<file path="src/rtl/tick_stopwatch.sv">
// BCD mm:ss stopwatch advanced by prescaled rising edges of a same-domain tick level.
// Start/stop/clear control through a three-state FSM; all outputs registered.
module tick_stopwatch #(
  parameter int unsigned TICKS_PER_STEP = 1,
  parameter int unsigned PRE_W          = 10
) (
  input  logic       clk,
  input  logic       rst,
  input  logic       tick_in,
  input  logic       start,
  input  logic       stop,
  input  logic       clear,
  output logic [3:0] sec_ones,
  output logic [3:0] sec_tens,
  output logic [3:0] min_ones,
  output logic [3:0] min_tens,
  output logic       running,
  output logic       wrap
);

  localparam logic [PRE_W-1:0] PRE_MAX = PRE_W'(TICKS_PER_STEP - 1);

  typedef enum logic [1:0] {
    S_IDLE,
    S_RUN,
    S_PAUSE
  } state_t;

  state_t           state_q, state_d;
  logic             tick_q;
  logic [PRE_W-1:0] pre_q, pre_d;
  logic [3:0]       sec_ones_q, sec_ones_d;
  logic [3:0]       sec_tens_q, sec_tens_d;
  logic [3:0]       min_ones_q, min_ones_d;
  logic [3:0]       min_tens_q, min_tens_d;
  logic             running_q, running_d;
  logic             wrap_q, wrap_d;
  logic             rise;
  logic             count_en;
  logic             step;

  assign rise     = tick_in & ~tick_q;
  // A rise coinciding with stop/clear, or with a start leaving IDLE/PAUSE, is dropped.
  assign count_en = (state_q == S_RUN) & rise & ~stop & ~clear;

  // Next state: clear > stop > start; stop blocks start even where stop is ignored.
  always_comb begin
    state_d = state_q;
    if (clear) begin
      state_d = S_IDLE;
    end else if (stop) begin
      if (state_q == S_RUN) state_d = S_PAUSE;
    end else if (start) begin
      if (state_q != S_RUN) state_d = S_RUN;
    end
  end

  // Prescaler
  always_comb begin
    pre_d = pre_q;
    step  = 1'b0;
    if (clear) begin
      pre_d = '0;
    end else if (count_en) begin
      if (pre_q == PRE_MAX) begin
        pre_d = '0;
        step  = 1'b1;
      end else begin
        pre_d = pre_q + PRE_W'(1);
      end
    end
  end

  // BCD carry chain with rollover detection at 59:59
  always_comb begin
    sec_ones_d = sec_ones_q;
    sec_tens_d = sec_tens_q;
    min_ones_d = min_ones_q;
    min_tens_d = min_tens_q;
    wrap_d     = 1'b0;
    running_d  = (state_d == S_RUN);
    if (clear) begin
      sec_ones_d = 4'd0;
      sec_tens_d = 4'd0;
      min_ones_d = 4'd0;
      min_tens_d = 4'd0;
    end else if (step) begin
      if (sec_ones_q == 4'd9) begin
        sec_ones_d = 4'd0;
        if (sec_tens_q == 4'd5) begin
          sec_tens_d = 4'd0;
          if (min_ones_q == 4'd9) begin
            min_ones_d = 4'd0;
            if (min_tens_q == 4'd5) begin
              min_tens_d = 4'd0;
              wrap_d     = 1'b1;
            end else begin
              min_tens_d = min_tens_q + 4'd1;
            end
          end else begin
            min_ones_d = min_ones_q + 4'd1;
          end
        end else begin
          sec_tens_d = sec_tens_q + 4'd1;
        end
      end else begin
        sec_ones_d = sec_ones_q + 4'd1;
      end
    end
  end

  always_ff @(posedge clk) begin
    if (rst) begin
      state_q    <= S_IDLE;
      tick_q     <= 1'b0;
      pre_q      <= '0;
      sec_ones_q <= 4'd0;
      sec_tens_q <= 4'd0;
      min_ones_q <= 4'd0;
      min_tens_q <= 4'd0;
      running_q  <= 1'b0;
      wrap_q     <= 1'b0;
    end else begin
      state_q    <= state_d;
      tick_q     <= tick_in;
      pre_q      <= pre_d;
      sec_ones_q <= sec_ones_d;
      sec_tens_q <= sec_tens_d;
      min_ones_q <= min_ones_d;
      min_tens_q <= min_tens_d;
      running_q  <= running_d;
      wrap_q     <= wrap_d;
    end
  end

  assign sec_ones = sec_ones_q;
  assign sec_tens = sec_tens_q;
  assign min_ones = min_ones_q;
  assign min_tens = min_tens_q;
  assign running  = running_q;
  assign wrap     = wrap_q;

endmodule

</file>
<file path="config.mk">
export PLATFORM = ihp-sg13g2
export DESIGN_NAME = tick_stopwatch
export DESIGN_NICKNAME = d
export VERILOG_FILES = /design/src/rtl/tick_stopwatch.sv
export SDC_FILE = /design/constraint.sdc
export NUM_CORES = 1
export LEC_CHECK = 0
export BUFFER_PORTS_ARGS = -buffer_cell sg13g2_buf_2
export CAP_MARGIN = 10
export CELL_PAD_IN_SITES_DETAIL_PLACEMENT = 2
export CELL_PAD_IN_SITES_GLOBAL_PLACEMENT = 2
export CORE_UTILIZATION = 42
export CTS_BUF_LIST = sg13g2_buf_4 sg13g2_buf_8
export DETAILED_ROUTE_END_ITERATION = 8
export HOLD_SLACK_MARGIN = 0.08
export PLACE_DENSITY = 0.93
export SETUP_SLACK_MARGIN = 0.3
export SYNTH_ARGS = -nofsm -noshare
export SYNTH_HDL_FRONTEND = slang
export SYNTH_SLANG_ARGS = --single-unit
</file>
<file path="constraint.sdc">
create_clock -name clk -period 1.92 [get_ports clk]
set_input_delay 0 -clock clk [delete_from_list [all_inputs] [get_ports clk]]
set_output_delay 0 -clock clk [all_outputs]
set_load 0.05 [all_outputs]
</file>
==> results of run 1 <==
[metrics by stage]
step | total power, mW | setup slack, ns | cells | utilization | hold WS, ns
after floorplan | 0.905 | 0.693 | 217 | - | 0.0528
after detailed placement | 0.915 | 0.561 | 242 | 0.492 | 0.136
after global routing | 1.30 | 0.353 | 259 | 0.528 | 0.218
after CTS | 1.25 | 0.519 | 259 | 0.528 | 0.188
after global placement | 0.914 | 0.606 | 242 | 0.492 | 0.129
final | 1.25 | 0.517 | 259 | 0.528 | 0.199
[layout make-up]
| class | instances | area [µm²] | share of cell area |
|---|---|---|---|
| clock buffer | 9 | 131 | 0.0352 |
| multi-input combinational | 140 | 1400 | 0.378 |
| tie | 31 | 225 | 0.0607 |
| clock inverter | 1 | 5.44 | 0.00147 |
| inverter | 10 | 54.4 | 0.0147 |
| timing repair buffer | 37 | 374 | 0.101 |
| sequential | 31 | 1520 | 0.409 |
[logic make-up (layout without fill, tap and decap cells)]
kind of cell,Yosys count,after routing,share of synthesized area
AOI/OAI and AO/OA,26,26,0.0777
xor gates and xnor gates,11,11,0.0526
buffers and inverters,15,57,0.0359
DFF,31,31,0.500
muxes,2,2,0.0120
other,1,31,0.00239
and+or+nand+nor,101,101,0.319
[registers in the layout, summed over array words and instances, names as in the netlist]
register	cells
min_ones	4
running	1
min_tens	4
tick_q	1
sec_ones	4
state_q	2
sec_tens	4
pre_q	10
wrap	1
[what timing repair did]
item	4_1_cts	5_1_grt
hold buffers	7	0
setup endpoints to repair	0	0
setup buffers	0	0
endpoints found under the hold margin	5	0
[path summary, 6_finish.rpt]
check / startpoint / end / slack, ns / depth (start not counted)
min reg2reg: sec_tens[3] / sec_tens[3] / 0.33 / 2
max: state_q[1] / sec_tens[2] / 0.52 / 6
min: tick_in / pre_q[4] / 0.20 / 5
max reg2reg: state_q[1] / sec_tens[2] / 0.52 / 6
[layout by cell type (no fill, tap or decap), types with 11 or more instances in the layout]
master    synthesis  routed
nand3_1          15      15
nand2_1          12      12
inv_1            10      11
buf_2             1      23
nand4_1          13      13
dfrbpq_1         31      31
tiehi             1      31
a21oi_1          12      12
nand2b_1         13      13
o21ai_1          14      14
nor2_1           20      20
[routing by layer]
| layer | vias up | track usage | part of all wire | routed length, µm |
|---|---|---|---|---|
| Metal1 | 784 | - | - | - |
| Metal2 | 669 | 0.190 | 0.63 | 3990 |
| Metal4 | 0 | 0 | 0.0047 | 30 |
| Metal5 | - | 0 | 0 | 0 |
| Metal3 | 8 | 0.0883 | 0.37 | 2360 |
[power groups by stage]
stage	Sequential [mW]	Combinational, mW	Clock [mW]
6_report	0.876	0.0384	0.334
5_1_grt	0.875	0.0434	0.378
4_1_cts	0.875	0.0362	0.343
3_5_place_dp	0.886	0.0291	0
3_3_place_gp	0.886	0.0286	0
2_1_floorplan	0.886	0.0181	0
[worst max-delay path, cell delays in order (launching register included)]
cell,delay (ns)
dfrbpq_1,0.23
nand2b_2,0.18
nor3_2,0.19
buf_1,0.20
nand4_1,0.24
or3_1,0.18
a21oi_1,0.07
==> results.toml, run 1 <==
[run_status]
status = "completed"

[clock_network]
cts_max_level = 3
clk_latency_ns = 0.23
clk_pin_slew_ns = 0.04
numCtsBuffers = 9
cts_tree = "built"
clock-sinks = 31
cts_buffer_depth = 2
cts_resized = 0
cts-root-buf = "buf_4"

[timing]
min_period_ns = 1.40
period_share = 0.731
drv_fanout = 0
setup_violations = 0
fin_skew_ns = 0.00409
slew_viol_final = 0
fmax_ghz = 0.713
tns_ns = 0
rsz0062_at_grt = "no"
finalHoldViolCount = 0
worstMarginPinSlew_ns = 0.431
relSlewSlack = 0.828

[route]
drt-initial-drc-count = 58
first_pass_iters = 4
wire_per_inst_um = 24.6
via_count = 1461
routed_wl_mm = 6.38
viasPerCell = 5.64
antenna_left = 0
drc = 0

[setup_path]
arrival_ns = 1.51
critical_path.endpoint_type = "flip-flop"
path_max_fanout = 8
crit_type = "reg -> reg"
crit_required_ns = 2.03
crit_path_start_kind = "flip-flop"

[synth]
ys_top_cells_by_area = "dfrbpq_1 (50%), nor2_1 (4.8%), nand4_1 (4.7%)"
ys_ff_latch = 31
synth_top_cell_by_area = "dfrbpq_1"
syn_avg_cell_area_um2 = 16.2
syn_area_um2 = 3040
synth_common_cells = "dfrbpq_1 (31), nor2_1 (20), nand3_1 (15)"
synthDistinctLibCells = 28
yosys.area.top_type_share = 0.500
syn_inst = 187
ys_seq_area_frac = 0.500
ys_warn_count = 1
synth_most_common_cell = "dfrbpq_1"
synth_ff_type = "dfrbpq_1"

[pwr]
switchingPower_mw = 0.187
clkPwrFrac = 0.268
intPower_mw = 1.06
worst_ir_drop_vdd_mv = 1.83
seqPwrFrac = 0.701
switching_share = 0.150
power_density_nw_per_um2 = 337
p_leak_nw = 212
power_frac_comb = 0.031

[final_layout]
antennaDiodeCount = 0
nNetsFinal = 266
postLayoutCellArea_um2 = 3710
fillers = 472
areaGrowthSynthToFinish_pct = 22.2
drive_above_1_share = 0.151

[grt]
grt_pass1_vias = 1571
grt_pass1_wl_mm = 10.1
antenna_found_initial = 0
grt_usage = 0.0665
grt_max_degree = 9
gr-total-overflow = 0

[floorplanning]
n_tap_cell = 0
die-width_um = 120
row_count = 22
start_util = 0.432
io_pins = 24
die_h_um = 120
design.die.area_um2 = 14400
coreArea_um2 = 7030

[placed_design]
dpl_cell_area_um2 = 3460
gp_congestion = 0.451
hpwl_mm = 4.52
numPortBuffers = 23

[job]
cap_viol_max_count = 0

[worst_hold_path]
hp-class = "in -> reg"
(Power assumes the default switching activity.)
==> run 2, diff against run 1 <==
- CORE_UTILIZATION: 42 -> 39
- PLACE_DENSITY: 0.93 -> 0.88
- clock period: 1.92 -> 1.3 ns (I/O delays scaled with it)
==> run 2 against run 1 <==
  * Die area up 5.4%
  * First-iteration DRC count up 38%
  * Sequential cell count unchanged
  * Wire length up 28%
  * Final cell count up 14%
  * Critical path depth unchanged
  * Global-route usage up 0.40 points
  * Sequential power up 47%
  * Critical endpoint is now min_tens[2]
  * Largest power group unchanged
==> results.toml, run 2 (synthesis results as in run 1) <==
[pwr]
p_leak_nw = 211
switchingPower_mw = 0.326
intPower_mw = 1.58
power_density_nw_per_um2 = 462
worst_ir_drop_vdd_mv = 5.46
power_frac_comb = 0.035
switching_share = 0.170
p_total_mw = 1.91
clkPwrFrac = 0.288
seqPwrFrac = 0.678

[placed_design]
hpwl_mm = 4.76
placedCellCount = 248
numPortBuffers = 23
pre_cts_slack_ns = 0.0304
gp_congestion = 0.459
dpl_cell_area_um2 = 3540

[final_layout]
layout.cells.non_filler = 295
largest_reg_flops = 10
top_register = "pre_q"
ff_latch_area_um2 = 1550
multi_input_area_um2 = 1450
antennaDiodeCount = 0
nNetsFinal = 297
areaGrowthSynthToFinish_pct = 36.3
final_util = 0.566
postLayoutCellArea_um2 = 4140
drive_above_1_share = 0.278
fillers = 467
final_cell_mix = "buf_2 (31), tiehi (31), buf_1 (27), dfrbpq_2 (20), nor2_1 (18)"

[setup_path]
crit_required_ns = 1.40
arrival_ns = 1.35
r2r.worst_path.cells = 6
path_max_fanout = 4
crit_path_start_kind = "flip-flop"
r2r_start = "state_q[1]"
crit_type = "reg -> reg"
critical_path.endpoint_type = "flip-flop"
r2r_slack_ns = 0.05
regToRegEndpoint = "min_tens[2]"

[worst_hold_path]
hold_end = "pre_q[4]"
hp-class = "in -> reg"
hold-path-cell-count = 3
min_from = "clear"

[grt]
gr-total-overflow = 0
antenna_found_initial = 0
grt_pass1_wl_mm = 12.0
grt_pass1_vias = 1732
grt_usage = 0.0705
grt_max_degree = 9

[clock_network]
cts_max_level = 3
clock-sinks = 31
cts_tree = "built"
cts-root-buf = "buf_4"
numCtsBuffers = 9
cts_buffer_depth = 2
clk_pin_slew_ns = 0.05
clk_latency_ns = 0.23

[route]
drc = 0
viasPerCell = 5.66
routed_wl_mm = 8.14
wl_metal4_um = 238
drt-initial-drc-count = 80
routed-wl-metal3_mm = 2.82
wl_metal2_mm = 5.08
antenna_left = 0
first_pass_iters = 4
via_count = 1671
wire_per_inst_um = 27.6

[timing]
hold_ws_ns = 0.0893
period_share = 0.962
fmax_ghz = 0.800
worstMarginPinSlew_ns = 0.228
relSlewSlack = 0.909
rsz0062_at_grt = "yes"
finalHoldViolCount = 0
setup_violations = 0
slew_viol_final = 0
drv_fanout = 0
layout_setup_ws_ns = 0.0497
fin_skew_ns = 0.00990
min_period_ns = 1.25
tns_ns = 0

[floorplanning]
row_count = 22
die-width_um = 123
die_h_um = 123
n_tap_cell = 0
start_util = 0.416
io_pins = 24
coreArea_um2 = 7300
design.die.area_um2 = 15200

[run_status]
status = "completed"

[job]
cap_viol_max_count = 0
==> run 2: cell types whose count changed in the layout (fill, tap and decap cells not counted), sizes merged <==
cell         before  now
buf              39   72
dlygate4sd3       7    5
inv              11   16
==> run 2: worst max-delay path by stage <==
stage / startpoint / to / slack [ns]
detailed placement: pre_q[4] / min_tens[0] / 0.03
floorplan: pre_q[0] / min_tens[0] / 0.18
global placement: pre_q[4] / sec_tens[2] / 0.07
CTS: state_q[1] / min_tens[2] / 0.15
global route: state_q[1] / sec_tens[1] / -0.04
finish: state_q[1] / min_tens[2] / 0.05
==> run 2: critical path, cell delays in order, from the launching register on <==
cell      delay [ns]
dfrbpq_2        0.20
nand2b_2        0.14
nor3_2          0.19
buf_2           0.15
and4_2          0.21
nand4_1         0.14
a21oi_1         0.10
==> run 2: final cells by class <==
cell class                      count  area share
Clock inverter                      6     0.00789
Timing Repair Buffer               68       0.167
Sequential cell                    31       0.376
Multi-Input combinational cell    140       0.350
Inverter                           10      0.0132
Tie cell                           31      0.0544
Clock buffer                        9      0.0316
==> run 2: metal layers <==
| layer | global-route usage | part of all wire | vias up |
|---|---|---|---|
| Metal3 | 0.0893 | 0.35 | 34 |
| Metal1 | - | - | 853 |
| Metal5 | 0 | 0 | - |
| Metal2 | 0.208 | 0.62 | 784 |
| Metal4 | 0 | 0.029 | 0 |
==> run 2: repair_timing <==
item | CTS | global route
pin swaps | 26 | 12
setup buffers | 20 | 7
resized for setup | 18 | 9
hold buffers | 5 | 0
endpoints found under the setup margin | 27 | 27
hold endpoints to repair | 6 | 0
==> run 2: power groups by stage <==
stage | combinational (mW) | sequential (mW) | clock (mW)
floorplan | 0.0267 | 1.31 | 0
global placement | 0.0429 | 1.31 | 0
detailed placement | 0.0444 | 1.31 | 0
CTS | 0.0557 | 1.29 | 0.540
global route | 0.0725 | 1.29 | 0.607
finish | 0.0660 | 1.29 | 0.550
==> run 3, diff against run 2 <==
- CORE_UTILIZATION: 39 -> 35
- PLACE_DENSITY: 0.88 -> 0.83
- SETUP_SLACK_MARGIN: 0.3 -> unset
- clock period: 1.3 -> 1.1 ns (I/O delays scaled with it)
==> run 3 against run 2 <==
  * The run now ends with negative setup slack unresolved
  * Utilization fell by 5.6 points
  * Register-to-register slack got worse by 0.25 ns
  * Critical path depth rose by 1
  * Worst setup slack got worse by 0.25 ns
  * Design area rose by 3.7%
  * Clock power rose by 17%
  * Clock skew rose by 0.0010 ns
==> results.toml, run 3 (synthesis results as in run 1) <==
[setup_path]
critPathLaunch = "pre_q[7]"
crit_type = "reg -> reg"
r2r_slack_ns = -0.21
critical_path.endpoint_type = "flip-flop"
crit_end = "sec_ones[2]"
r2r.worst_path.cells = 7
r2r_start = "pre_q[7]"
regToRegEndpoint = "sec_ones[2]"
crit_required_ns = 1.20
crit_path_start_kind = "flip-flop"
path_max_fanout = 5
arrival_ns = 1.41

[final_layout]
final_common_cell = "buf_1"
top_register = "pre_q"
nNetsFinal = 318
largest_reg_flops = 10
drive_above_1_share = 0.262
final_util = 0.510
areaGrowthSynthToFinish_pct = 41.3
layout.cells.non_filler = 317
final_cell_mix = "buf_1 (47), buf_2 (33), tiehi (31), nor2_1 (19), dfrbpq_2 (18)"
antennaDiodeCount = 0

[placed_design]
pre_cts_slack_ns = -0.0949
gp_congestion = 0.482
numPortBuffers = 23
hpwl_mm = 5.27
placedCellCount = 279

[pwr]
power_frac_comb = 0.032
power_density_nw_per_um2 = 523
p_total_mw = 2.25
switchingPower_mw = 0.372
switching_share = 0.166
intPower_mw = 1.87
p_leak_nw = 270
clkPwrFrac = 0.286
worst_ir_drop_vdd_mv = 6.55
seqPwrFrac = 0.681

[route]
antenna_left = 0
wl_metal2_mm = 5.22
drt-initial-drc-count = 84
wire_per_inst_um = 25.2
via_count = 1662
first_pass_iters = 4
routed_wl_mm = 7.98
drc = 0
wl_metal4_um = 82
viasPerCell = 5.24
routed-wl-metal3_mm = 2.68

[floorplanning]
coreArea_um2 = 8400
n_tap_cell = 0
io_pins = 24
start_util = 0.361
design.die.area_um2 = 16400
row_count = 24
die-width_um = 128
die_h_um = 128

[timing]
setup_violations = 22
relSlewSlack = 0.919
worstMarginPinSlew_ns = 0.203
fin_skew_ns = 0.0109
slew_viol_final = 0
period_share = 1.19
min_period_ns = 1.31
fmax_ghz = 0.766
finalHoldViolCount = 0
drv_fanout = 0
layout_setup_ws_ns = -0.205
rsz0062_at_grt = "yes"

[grt]
grt_pass1_wl_mm = 11.8
gr-total-overflow = 0
grt_pass1_vias = 1782
grt_usage = 0.0670
antenna_found_initial = 0
grt_max_degree = 9

[clock_network]
clk_latency_ns = 0.23
cts_max_level = 3
clk_pin_slew_ns = 0.05
cts_buffer_depth = 2
numCtsBuffers = 9
cts-root-buf = "buf_4"
cts_tree = "built"
clock-sinks = 31

[worst_hold_path]
hp-class = "in -> reg"

[job]
cap_viol_max_count = 0

[run_status]
status = "finished, violations left"
violations = "negative setup slack"
-- run 3: changes by cell type in the layout (fill, tap and decap cells not counted), sizes merged --
cell	previous run	this run
buf	72	94
dlygate4sd3	5	4
inv	16	17
-- run 3: layout make-up --
| type | count | area (µm²) |
|---|---|---|
| Inverter | 10 | 54.4 |
| Sequential cell | 31 | 1550 |
| Tie cell | 31 | 225 |
| Multi-Input combinational cell | 140 | 1470 |
| Clock buffer | 9 | 131 |
| Clock inverter | 7 | 38.1 |
| Timing Repair Buffer | 89 | 824 |
| Fill cell | 556 | 4120 |
-- run 3: how the worst min path moves through the flow --
stage	startpoint	to	slack (ns)	cells after the start
4_1_cts	clear	state_q[0]	0.09	3
3_3_place_gp	rst	tick_q	0.13	2
5_1_grt	clear	state_q[0]	0.08	3
2_1_floorplan	rst	tick_q	0.05	1
6_report	clear	state_q[0]	0.09	3
3_5_place_dp	rst	tick_q	0.13	2
-- run 3: layer usage --
metal   part of all wire  global-route usage  vias to the layer above
Metal2              0.65               0.195                      752
Metal5                 0                   0                        -
Metal4             0.010                   0                        0
Metal3              0.34              0.0867                       11
Metal1                 -                   -                      899
-- run 3: power by group through the flow --
stage	Clock (mW)	Combinational, mW	Sequential, mW
after CTS	0.649	0.0662	1.53
after global placement	0	0.0531	1.55
final	0.643	0.0727	1.53
after global routing	0.718	0.0824	1.53
after detailed placement	0	0.0543	1.55
after floorplan	0	0.0316	1.55
-- run 3: critical path, stage by stage, from the launching register on --
cell	delay, ns
dfrbpq_2	0.19
nor4_2	0.17
buf_1	0.11
and3_2	0.19
buf_8	0.10
nand4_1	0.17
xor2_1	0.16
nor2_1	0.09
-- run 3: what timing repair did --
item                                    CTS  global route
pin swaps                                22            19
endpoints found under the setup margin   23            28
gates resized for setup                   6            19
setup buffers                             7            11
hold buffers                              5             0
endpoints found under the hold margin     4             0
-- run 3: stage by stage --
stage	TNS (ns)	instance area [µm²]	hold WS, ns
2_1_floorplan	-0.0326	3290	0.0528
3_3_place_gp	-0.381	3780	0.129
3_5_place_dp	-1.08	3780	0.132
4_1_cts	-0.471	4110	0.0883
5_1_grt	-3.83	4290	0.0785
6_report	-1.75	4290	0.0875
